--- src/rtl/uart_pkg.sv ---
// rtl/uart_pkg.sv - shared types, constants and baud helper for the UART transmitter
package uart_pkg;

  localparam int UART_DATA_BITS = 8;

  typedef enum logic [1:0] {
    IDLE  = 2'd0,
    START = 2'd1,
    DATA  = 2'd2,
    STOP  = 2'd3
  } uart_tx_state_t;

  // Clock cycles per serial bit; integer truncation is intentional.
  function automatic int calc_clks_per_bit(input int clk_freq_hz, input int baud);
    return clk_freq_hz / baud;
  endfunction

endpackage

--- src/rtl/uart_tx_fifo.sv ---
// rtl/uart_tx_fifo.sv - byte buffer in front of the serializer
module uart_tx_fifo #(
  parameter int DEPTH = 4,
  parameter int WIDTH = 8
) (
  input  logic                       clk,
  input  logic                       rst_n,
  input  logic                       push,
  input  logic [WIDTH-1:0]           push_data,
  input  logic                       pop,
  output logic [WIDTH-1:0]           pop_data,
  output logic                       full,
  output logic                       empty,
  output logic [$clog2(DEPTH):0]     count
);

  localparam int AW = $clog2(DEPTH);

  if (DEPTH < 2 || (1 << AW) != DEPTH) begin : g_bad_depth
    $error("uart_tx_fifo: DEPTH must be a power of two >= 2");
  end

  logic [WIDTH-1:0] mem [DEPTH];
  logic [AW-1:0]    wr_ptr;
  logic [AW-1:0]    rd_ptr;
  logic [AW:0]      count_q;
  logic             do_push;
  logic             do_pop;

  // Guard against overflow/underflow even if the caller misbehaves.
  assign do_push  = push && !full;
  assign do_pop   = pop && !empty;
  assign full     = (count_q == (AW+1)'(DEPTH));
  assign empty    = (count_q == '0);
  assign count    = count_q;
  assign pop_data = mem[rd_ptr];

  // Data storage carries no reset; only the pointers and count decide validity.
  always_ff @(posedge clk) begin
    if (do_push) begin
      mem[wr_ptr] <= push_data;
    end
  end

  // Pointers wrap naturally at DEPTH; count separates full from empty.
  always_ff @(posedge clk or negedge rst_n) begin
    if (!rst_n) begin
      wr_ptr  <= '0;
      rd_ptr  <= '0;
      count_q <= '0;
    end else begin
      if (do_push) begin
        wr_ptr <= wr_ptr + 1'b1;
      end
      if (do_pop) begin
        rd_ptr <= rd_ptr + 1'b1;
      end
      case ({do_push, do_pop})
        2'b10:   count_q <= count_q + 1'b1;
        2'b01:   count_q <= count_q - 1'b1;
        default: count_q <= count_q;
      endcase
    end
  end

endmodule

--- src/rtl/uart_tx.sv ---
// rtl/uart_tx.sv - buffered 8-bit MSB-first UART serializer
module uart_tx
  import uart_pkg::*;
#(
  parameter int CLK_FREQ_HZ = 100_000_000,
  parameter int BAUD        = 115_200,
  parameter int FIFO_DEPTH  = 4
) (
  input  logic                          clk,
  input  logic                          rst_n,
  input  logic [7:0]                    tx_data,
  input  logic                          tx_valid,
  output logic                          tx_ready,
  output logic                          tx,
  output logic                          busy,
  output logic [$clog2(FIFO_DEPTH):0]   fifo_count
);

  localparam int CLKS_PER_BIT = calc_clks_per_bit(CLK_FREQ_HZ, BAUD);

  if (CLKS_PER_BIT < 2) begin : g_bad_baud
    $error("uart_tx: CLK_FREQ_HZ/BAUD must be at least 2");
  end

  localparam int CNT_W = (CLKS_PER_BIT < 2) ? 1 : $clog2(CLKS_PER_BIT);
  localparam int BIT_W = $clog2(UART_DATA_BITS);
  localparam logic [CNT_W-1:0] CNT_LAST = CNT_W'(CLKS_PER_BIT - 1);
  localparam logic [BIT_W-1:0] BIT_LAST = BIT_W'(UART_DATA_BITS - 1);

  uart_tx_state_t                 state_q, state_d;
  logic [UART_DATA_BITS-1:0]      shift_q, shift_d;
  logic [BIT_W-1:0]               bit_q, bit_d;
  logic [CNT_W-1:0]               cnt_q, cnt_d;
  logic                           tx_q, tx_d;
  logic                           fifo_push;
  logic                           fifo_pop;
  logic                           fifo_full;
  logic                           fifo_empty;
  logic [UART_DATA_BITS-1:0]      fifo_head;

  // A full FIFO refuses new bytes even if a pop frees a slot this cycle.
  assign tx_ready  = !fifo_full;
  assign fifo_push = tx_valid && !fifo_full;
  assign tx        = tx_q;
  assign busy      = (state_q != IDLE) || (fifo_count != '0);

  uart_tx_fifo #(
    .DEPTH (FIFO_DEPTH),
    .WIDTH (UART_DATA_BITS)
  ) u_fifo (
    .clk       (clk),
    .rst_n     (rst_n),
    .push      (fifo_push),
    .push_data (tx_data),
    .pop       (fifo_pop),
    .pop_data  (fifo_head),
    .full      (fifo_full),
    .empty     (fifo_empty),
    .count     (fifo_count)
  );

  // Next-state logic; tx_d is the line level for the cycle after this edge.
  always_comb begin
    state_d  = state_q;
    shift_d  = shift_q;
    bit_d    = bit_q;
    cnt_d    = cnt_q;
    tx_d     = tx_q;
    fifo_pop = 1'b0;
    case (state_q)
      IDLE: begin
        tx_d  = 1'b1;
        cnt_d = '0;
        bit_d = '0;
        if (!fifo_empty) begin
          fifo_pop = 1'b1;
          shift_d  = fifo_head;
          tx_d     = 1'b0;
          state_d  = START;
        end
      end
      START: begin
        if (cnt_q == CNT_LAST) begin
          cnt_d   = '0;
          bit_d   = '0;
          tx_d    = shift_q[UART_DATA_BITS-1];
          state_d = DATA;
        end else begin
          cnt_d = cnt_q + 1'b1;
          tx_d  = 1'b0;
        end
      end
      DATA: begin
        if (cnt_q == CNT_LAST) begin
          cnt_d = '0;
          if (bit_q == BIT_LAST) begin
            tx_d    = 1'b1;
            state_d = STOP;
          end else begin
            bit_d   = bit_q + 1'b1;
            shift_d = {shift_q[UART_DATA_BITS-2:0], 1'b0};
            tx_d    = shift_q[UART_DATA_BITS-2];
          end
        end else begin
          cnt_d = cnt_q + 1'b1;
          tx_d  = shift_q[UART_DATA_BITS-1];
        end
      end
      STOP: begin
        if (cnt_q == CNT_LAST) begin
          cnt_d = '0;
          if (!fifo_empty) begin
            fifo_pop = 1'b1;
            shift_d  = fifo_head;
            tx_d     = 1'b0;
            state_d  = START;
          end else begin
            tx_d    = 1'b1;
            state_d = IDLE;
          end
        end else begin
          cnt_d = cnt_q + 1'b1;
          tx_d  = 1'b1;
        end
      end
      default: begin
        tx_d    = 1'b1;
        state_d = IDLE;
      end
    endcase
  end

  // State, shifter and counters; reset drives the line high at once.
  always_ff @(posedge clk or negedge rst_n) begin
    if (!rst_n) begin
      state_q <= IDLE;
      shift_q <= '0;
      bit_q   <= '0;
      cnt_q   <= '0;
      tx_q    <= 1'b1;
    end else begin
      state_q <= state_d;
      shift_q <= shift_d;
      bit_q   <= bit_d;
      cnt_q   <= cnt_d;
      tx_q    <= tx_d;
    end
  end

endmodule

--- config.mk ---
export PLATFORM = asap7
export DESIGN_NAME = uart_tx
export DESIGN_NICKNAME = d
export VERILOG_FILES = /design/src/rtl/uart_pkg.sv /design/src/rtl/uart_tx_fifo.sv /design/src/rtl/uart_tx.sv
export SDC_FILE = /design/constraint.sdc
export NUM_CORES = 1
export LEC_CHECK = 0
export BUFFER_PORTS_ARGS = -buffer_cell BUFx2_ASAP7_75t_R
export CORE_MARGIN = 1
export CORE_UTILIZATION = 45
export CORNER = TC
export CTS_CLUSTER_DIAMETER = 20
export DETAILED_ROUTE_END_ITERATION = 8
export GPL_ROUTABILITY_DRIVEN = 0
export PLACE_DENSITY = 0.76
export SLEW_MARGIN = 20
export SYNTH_ARGS = -nofsm -noshare
export SYNTH_HDL_FRONTEND = slang
export SYNTH_SLANG_ARGS = --single-unit
--- constraint.sdc ---
# times in ps, capacitances in fF
create_clock -name clk -period 318 [get_ports clk]
set_input_delay 79.5 -clock clk [delete_from_list [all_inputs] [get_ports clk]]
set_output_delay 79.5 -clock clk [all_outputs]
set_load 0.5 [all_outputs]
==> results.cfg, run 1 <==
[route]
dr.pass1.iters = 3
route.detailed.drc = 0
vias = 3065
vias_per_cell = 6.466
wl_m2_um = 301
wl_per_cell_um = 1.620
wl_m3_um = 387
first_iter_violations = 50
wl_m4_um = 62
postRouteAntennaNets = 0
drt_wl_total_um = 768

[final_layout]
drive_gt1_share_pct = 25.25
insertedDiodeCount = 0
fin_cells = 474
synthToLayoutAreaGrowth_pct = 14.33
multi_input_area_um2 = 22.72
finalNetCount = 406
register_area_um2 = 21.08
nFillCells = 518

[setup_path]
startpoint_type = flip-flop
crit_type = reg2out
reg2regPathDepth = 5
startpoint = state_q[1]$_DFFE_PN0P_
cp.arrival_ps = 230
r2r_slack_ps = 15
required_ps = 239
max_stage_delay_ps = 77
rr_startpoint = cnt_q[0]$_DFF_PN0_
cp_slowest_cell = DFFASRHQNx1
cp_cell_sequence = NAND2x1 -> BUFx6f -> OR3x1 -> BUFx2
critPathMaxFanout = 5
reg2reg_to = shift_q[5]$_DFFE_PN0P_
cp-end-kind = output port

[clock_network]
clkTransAtPathRegs_ps = 35
root_buffer = BUFx2
cts.sinks = 63
cts_buffer_depth = 2
cts_made_buffers = 9
cts_hold_buffers = 0
cts_tree = built
clock_latency_ps = 64
htree_levels = 3

[floorplanning]
die_h_um = 12.22
start_util_pct = 46.36
die_x_um = 12.22
row_count = 37
core_region_area_um2 = 101.4
die_area_um2 = 149.4
pin_count = 17

[synthesis]
ys_warn_count = 1
syn_area_um2 = 47.02
yosysTopAreaCell = DFFASRHQNx1
async_flop_share_pct = 49.21
synth_ff_type = DFFHQNx1
yosysMostFrequentCell = AO21x1
yosysUniqueCellTypes = 33
synth_area_leaders = DFFASRHQNx1, DFFHQNx1, AO21x1
synth_cells = 340
yosysSeqAreaShare_pct = 44.84
ys_ff_latch = 63
synth_common_cells = AO21x1, NOR2x1, DFFHQNx1
avgSynthCellArea_um2 = 0.1383
synth_top_area_share_pct = 24.99

[timing]
layout_setup_ws_ps = 8.777
worst_pin_slew_ps = 106.6
clock_skew_ps = 6.718
finalSetupTns_ps = 0
rsz0062_at_grt = false
setup_viol = 0
drv_slew = 0
fin_crit_sh_pct = 97.24
fin_crit_ps = 309.2
hold_viol = 0
fmax_ghz = 3.234
slew_headroom_pct = 66.70

[pwr]
p_leak_uw = 0.04221
powerDensity_mw_per_mm2 = 16490
total_power_uw = 886.4
irDropWorstVdd_uv = 4637

[grt]
grt_pass1_vias = 2880
grt_pass1_wl_mm = 1.313
grt.total_usage_pct = 6.647
grt_overflow = 0
grt_max_degree = 34

[job]
drv_cap = 0

[placed_design]
dpl.cell_count = 449
dp_hpwl_um = 546.4
portBuffers = 16
dpl_worst_slack_ps = 12.06

[outcome]
outcome = complete, no violations

[hold_path]
hp-class = in2async
## flip-flops by register name (all words and copies together) (netlist names)
name / flops
state_q: 2
tx: 1
bit_q: 3
u_fifo.wr_ptr: 2
u_fifo.rd_ptr: 2
u_fifo.count: 3
shift_q: 8
u_fifo.mem: 32
cnt_q: 10
## placed cells by master, fill, tap and decap left out, drive strengths merged, types with 8 or more instances in the layout
cell type   n
AND3       19
AO21       46
AOI21      11
AOI211      9
BUF        51
DFFASRHQN  31
DFFHQN     32
INV        31
NAND2      25
NOR2       33
OA21        9
OA211      10
OR2         8
OR3        12
TIEHI      31
## through the flow
stage,hold WS [ps],area [um^2],utilization (%)
6_report,9.799,53.76,53.00
5_1_grt,5.112,53.76,53.00
4_1_cts,8.889,52.98,52.24
3_5_place_dp,59.18,50.78,50.07
3_3_place_gp,57.67,50.78,50.07
2_1_floorplan,52.83,48.33,-
## kinds of logic (layout without fill, tap and decap cells)
| family | Yosys count | count (layout) | share of synthesized area, % |
|---|---|---|---|
| AO/OA/AOI/OAI | 96 | 96 | 22.29 |
| XOR/XNOR | 8 | 8 | 2.729 |
| buffers and inverters | 52 | 82 | 6.791 |
| flip-flops | 63 | 63 | 44.84 |
| other | 1 | 31 | 0.09302 |
| AND/OR/NAND/NOR | 120 | 120 | 23.26 |
## layout make-up
class / count / share of cell area [%]
multi-input combinational: 224 / 42.26
tap: 74 / 4.014
inverter: 29 / 2.360
sequential: 63 / 39.22
timing repair buffer: 37 / 5.696
clock inverter: 2 / 0.2712
clock buffer: 14 / 3.662
tie: 31 / 2.522
## power by group
part | switching [uW] | internal, uW | leakage (uW)
sequential | 49.7 | 329 | 0.0127
clock | 87.8 | 117 | 0.00278
combinational | 139 | 164 | 0.0267
total | 276 | 610 | 0.0422
## critical path, delay by kind of cell (launching register included)
kind / cells / cell delay (ps)
buffers and inverters: 2 / 43
flip-flops: 1 / 77
AND/OR/NAND/NOR: 2 / 46
## routing by layer
| metal | share of wire, % | up-vias | global-route usage (%) |
|---|---|---|---|
| M1 | - | 1237 | - |
| M2 | 39 | 1657 | 14.99 |
| M3 | 50 | 152 | 13.35 |
| M4 | 8.1 | 19 | 2.032 |
| M5 | 2.2 | 0 | 2.101 |
| M6 | 0 | 0 | 0 |
| M7 | 0 | - | 0 |
## worst max path at each step
stage / end / cells after the start
floorplan: bit_q[1]$_DFFE_PN0P_ / 6
global placement: shift_q[0]$_DFFE_PN0P_ / 5
detailed placement: shift_q[1]$_DFFE_PN0P_ / 5
CTS: busy / 4
global route: busy / 4
finish: busy / 4
## repair_timing
action | CTS | global route
endpoints found under the setup margin | 1 | 10
setup buffers | 1 | 8
gates resized for setup | 0 | 2
pin swaps | 0 | 3
No activity file was read; power rests on OpenSTA's default activity.
==> run 2, diff against run 1 <==
- BUFFER_PORTS_ARGS: -buffer_cell BUFx2_ASAP7_75t_R -> -buffer_cell BUFx4_ASAP7_75t_R
==> results.cfg, run 2 (same netlist as run 1, synthesis figures left out) <==
[outcome]
outcome = complete, no violations

[final_layout]
nFillCells = 514
synthToLayoutAreaGrowth_pct = 14.45
register_area_um2 = 21.08
regMostFlops = u_fifo.mem
largest_register_ffs = 32
fin_area_um2 = 53.81
drive_gt1_share_pct = 25.69
finalNetCount = 407
final_cell_mix = AO21x1, NOR2x1, DFFHQNx1
insertedDiodeCount = 0
multi_input_area_um2 = 22.77
reg_top3 = u_fifo.mem: 32 flops, cnt_q: 10 flops, shift_q: 8 flops
final_common_cell = AO21x1

[job]
drv_cap = 0

[clock_network]
htree_levels = 3
cts_hold_buffers = 0
clkTransAtPathRegs_ps = 32
clock_latency_ps = 62
cts_tree = built
root_buffer = BUFx2
cts.sinks = 63
cts_made_buffers = 9
cts_buffer_depth = 2

[hold_path]
hp-class = in2async

[floorplanning]
start_util_pct = 46.36
core_region_area_um2 = 101.4
die_h_um = 12.22
die_x_um = 12.22
pin_count = 17
die_area_um2 = 149.4
row_count = 37

[timing]
fin_crit_sh_pct = 98.51
setup_viol = 0
layout_setup_ws_ps = 4.752
fin_crit_ps = 313.2
worst_pin_slew_ps = 104.5
clock_skew_ps = 5.801
drv_slew = 0
fmax_ghz = 3.192
hold_viol = 0
slew_headroom_pct = 67.34

[route]
dr.pass1.iters = 3
drt_wl_total_um = 770
wl_per_cell_um = 1.621
vias_per_cell = 6.461
vias = 3069
first_iter_violations = 90
wl_m4_um = 59
wl_m2_um = 294
wl_m3_um = 398
postRouteAntennaNets = 0
route.detailed.drc = 0

[setup_path]
startpoint_type = flip-flop
cp-end-kind = flip-flop
cp.arrival_ps = 363
crit_type = reg2reg
critPathMaxFanout = 4
required_ps = 368

[grt]
grt_pass1_wl_mm = 1.296
grt_overflow = 0
grt_max_degree = 34
grt.total_usage_pct = 6.611
grt_pass1_vias = 2867

[placed_design]
dpl_worst_slack_ps = 4.132
dp_hpwl_um = 539.4
portBuffers = 16
place_area_um2 = 51.25

[pwr]
p_leak_uw = 0.04250
powerDensity_mw_per_mm2 = 15660
irDropWorstVdd_uv = 4318
-- run 2: cell type report --
cell class,count,share of cell area [%]
clock buffers,14,2.520
clock inverters,2,0.2709
inverters,29,2.357
multi-input cells,224,42.32
flip-flops and latches,63,39.18
well taps,74,4.010
tie cells,31,2.520
repair buffers,38,6.827
-- run 2: final timing paths --
check | startpoint | to | slack, ps | cells after the start
worst max-delay path | cnt_q[0]$_DFF_PN0_ | cnt_q[9]$_DFF_PN0_ | 5 | 6
worst min-delay path | rst_n | cnt_q[5]$_DFF_PN0_ | 23 | 1
worst max register to register | cnt_q[0]$_DFF_PN0_ | cnt_q[9]$_DFF_PN0_ | 5 | 6
worst min register to register | shift_q[0]$_DFFE_PN0P_ | shift_q[0]$_DFFE_PN0P_ | 59 | 1
max in group asynchronous | rst_n | tx$_DFF_PN1_ | 248 | 1
min in group clk | tx_data[7] | u_fifo.mem[1][7]$_DFFE_PP_ | 44 | 2
-- run 2: routing by layer --
| layer | part of all wire [%] | GRT usage (%) |
|---|---|---|
| M2 | 38 | 14.97 |
| M3 | 52 | 13.35 |
| M4 | 7.7 | 1.871 |
| M5 | 2.2 | 2.101 |
| M6 | 0 | 0 |
| M7 | 0 | 0 |
-- run 2: report_power, final --
| group | leakage (uW) | switching, uW | internal (uW) |
|---|---|---|---|
| logic | 0.0281 | 142 | 172 |
| registers | 0.0127 | 48.5 | 329 |
| clock network | 0.00169 | 80.9 | 70.8 |
| total | 0.0425 | 271 | 572 |
-- run 2: repair_timing --
| item | 4_1_cts | 5_1_grt |
|---|---|---|
| pin swaps | 1 | 0 |
| setup endpoints to repair | 10 | 11 |
| gates resized for setup | 1 | 2 |
| setup buffers | 4 | 6 |
-- run 2: stage by stage --
stage	total power, uW	util, %	TNS (ps)	std cells	hold slack (ps)
4_1_cts	837.1	52.43	0	469	22.90
5_1_grt	872.8	53.06	-0.6172	475	18.13
2_1_floorplan	648.5	-	0	370	52.83
6_report	842.9	53.06	0	475	22.63
3_3_place_gp	678.4	50.53	0	449	57.67
3_5_place_dp	682.6	50.53	0	449	59.63
-- run 2: worst max-delay path, cell delays in order (launching register included) --
cell,delay [ps]
DFFASRHQNx1,76
BUFx3,28
OR5x1,59
OR3x1,44
OR3x1,37
XOR2x2,35
AND2x2,20
==> run 3, diff against run 2 <==
- ABC_AREA: unset -> 1
==> results.cfg, run 3 <==
[outcome]
outcome = complete, no violations

[floorplanning]
pin_count = 17
die_h_um = 12.37
start_util_pct = 45.69
die_area_um2 = 152.9
core_region_area_um2 = 105.8
die_x_um = 12.37
row_count = 38

[pwr]
seq_power_share_pct = 43.0
powerDensity_mw_per_mm2 = 15570
combPwrFrac_pct = 34.4
switching_share_pct = 32.46
total_power_uw = 856.4
power.internal_uw = 578.3
p_sw_uw = 278.0
p_clk_share_pct = 22.6
irDropWorstVdd_uv = 4364
p_leak_uw = 0.04545

[synthesis]
avgSynthCellArea_um2 = 0.1370
ys_ff_latch = 63
async_flop_share_pct = 49.21
synth_cells = 353
syn_area_um2 = 48.35
ys_warn_count = 1
yosysTopAreaCell = DFFASRHQNx1
synth_area_leaders = DFFASRHQNx1, DFFHQNx1, AO21x1
yosysSeqAreaShare_pct = 43.61
yosysMostFrequentCell = AO21x1
synth_ff_type = DFFHQNx1
yosysUniqueCellTypes = 30
synth_top_area_share_pct = 24.31
synth_common_cells = AO21x1, INVx1, NOR2x1

[timing]
slew_headroom_pct = 71.72
clock_skew_ps = 7.984
worst_pin_slew_ps = 90.50
finalSetupTns_ps = 0
setup_viol = 0
drv_slew = 0
hold_viol = 0
fmax_ghz = 3.261
fin_crit_sh_pct = 96.44
fin_crit_ps = 306.7
rsz0062_at_grt = false

[setup_path]
startpoint_type = flip-flop
worst-path-buf-inv = 2
cp_cell_sequence = AND2x4 -> AND3x2 -> INVx1 -> BUFx4
cp.arrival_ps = 227
cp_top_family = flip-flops
critPathMaxFanout = 5
max_stage_delay_ps = 67
crit_type = reg2out
cp-end-kind = output port
cp_slowest_cell = DFFASRHQNx1
required_ps = 239

[grt]
grt_max_degree = 32
grt_pass1_vias = 2856
grt_pass1_wl_mm = 1.288
grt.total_usage_pct = 6.536
grt_overflow = 0

[route]
first_iter_violations = 36
vias_per_cell = 6.049
vias = 2982
wl_per_cell_um = 1.521
drt_wl_total_um = 750
route.detailed.drc = 0
dr.pass1.iters = 4
postRouteAntennaNets = 0

[final_layout]
regMostFlops = u_fifo.mem
largest_register_ffs = 32
nFillCells = 536
synthToLayoutAreaGrowth_pct = 13.78
drive_gt1_share_pct = 24.22
final_common_cell = AO21x1
insertedDiodeCount = 0
finalNetCount = 423
final_cell_mix = AO21x1, INVx1, NOR2x1
reg_top3 = u_fifo.mem: 32 flops, cnt_q: 10 flops, shift_q: 8 flops

[hold_path]
hp-class = in2async

[clock_network]
cts_hold_buffers = 0
cts_made_buffers = 9
cts_buffer_depth = 2
clock_latency_ps = 66
cts.sinks = 63
clkTransAtPathRegs_ps = 40
root_buffer = BUFx2
htree_levels = 3
cts_tree = built

[placed_design]
dp_hpwl_um = 512.7
portBuffers = 16

[job]
drv_cap = 0
==> run 3: layer usage <==
layer	GRT usage, %	wire, um	up-vias
M1	-	-	1224
M2	14.83	299	1623
M3	13.44	385	114
M5	1.742	16	0
M4	1.921	49	21
M6	0	0	0
M7	0	0	-
==> run 3: path summary, 6_finish.rpt <==
kind                                                    to                        start  slack [ps]  depth (start not counted)
min in group clk                u_fifo.mem[2][4]$_DFFE_PP_                   tx_data[4]          38                          2
worst max register to register        bit_q[1]$_DFFE_PN0P_           cnt_q[0]$_DFF_PN0_          17                          9
max in group asynchronous                     tx$_DFF_PN1_                        rst_n         249                          1
worst max-delay path                                  busy  u_fifo.count[1]$_DFFE_PN0P_          11                          4
worst min-delay path                    cnt_q[3]$_DFF_PN0_                        rst_n          18                          1
worst min register to register      shift_q[0]$_DFFE_PN0P_       shift_q[0]$_DFFE_PN0P_          57                          1
==> run 3: final cells by class <==
type	count	area, um^2	share of cell area, %
Inverter	47	2.245	4.082
Clock buffer	11	1.531	2.783
Clock inverter	5	0.4228	0.7686
Tie cell	31	1.356	2.465
Tap cell	76	2.216	4.029
Sequential cell	63	21.08	38.33
Multi-Input combinational cell	227	22.98	41.77
Timing Repair Buffer	33	3.178	5.778
==> run 3: worst reg2reg max path: stages (launching register included) <==
cell and delay [ps]:
DFFASRHQNx1 77, NOR2x1 25, INVx2 15, NOR2x1 20
INVx2 13, NOR2x1 20, NOR2x1 30, AOI21x1 31
AND2x2 30, OA21x2 22
==> run 3: logic make-up after synthesis <==
| kind of cell | after synthesis | synth area share, % |
|---|---|---|
| xor gates and xnor gates | 6 | 1.990 |
| other | 1 | 0.09047 |
| AOI/OAI and AO/OA | 110 | 23.19 |
| buffers and inverters | 62 | 8.806 |
| and+or+nand+nor | 111 | 22.32 |
| DFF | 63 | 43.61 |
==> run 3: power by group through the flow <==
stage	clock network (uW)	registers, uW	logic, uW
finish	193	369	294
global route	202	373	310
CTS	195	369	296
detailed placement	0	384	275
global placement	0	383	272
floorplan	0	379	260
==> run 3: repair_timing <==
action	in CTS	in global routing
setup endpoints to repair	1	1
pin swaps	0	1
setup buffers	6	2
resized for setup	0	1
gates cloned	0	0
==> run 3: per-stage QoR <==
step | util (%) | cells | worst slack [ps] | area [um^2] | hold WS, ps
floorplan | - | 383 | 41.98 | 49.66 | 52.83
global placement | 49.41 | 469 | 34.31 | 52.28 | 59.03
detailed placement | 49.41 | 469 | 29.72 | 52.28 | 59.64
CTS | 51.80 | 491 | 5.557 | 54.82 | 19.98
global route | 51.98 | 493 | 0.6037 | 55.01 | 15.22
finish | 51.98 | 493 | 11.32 | 55.01 | 17.70
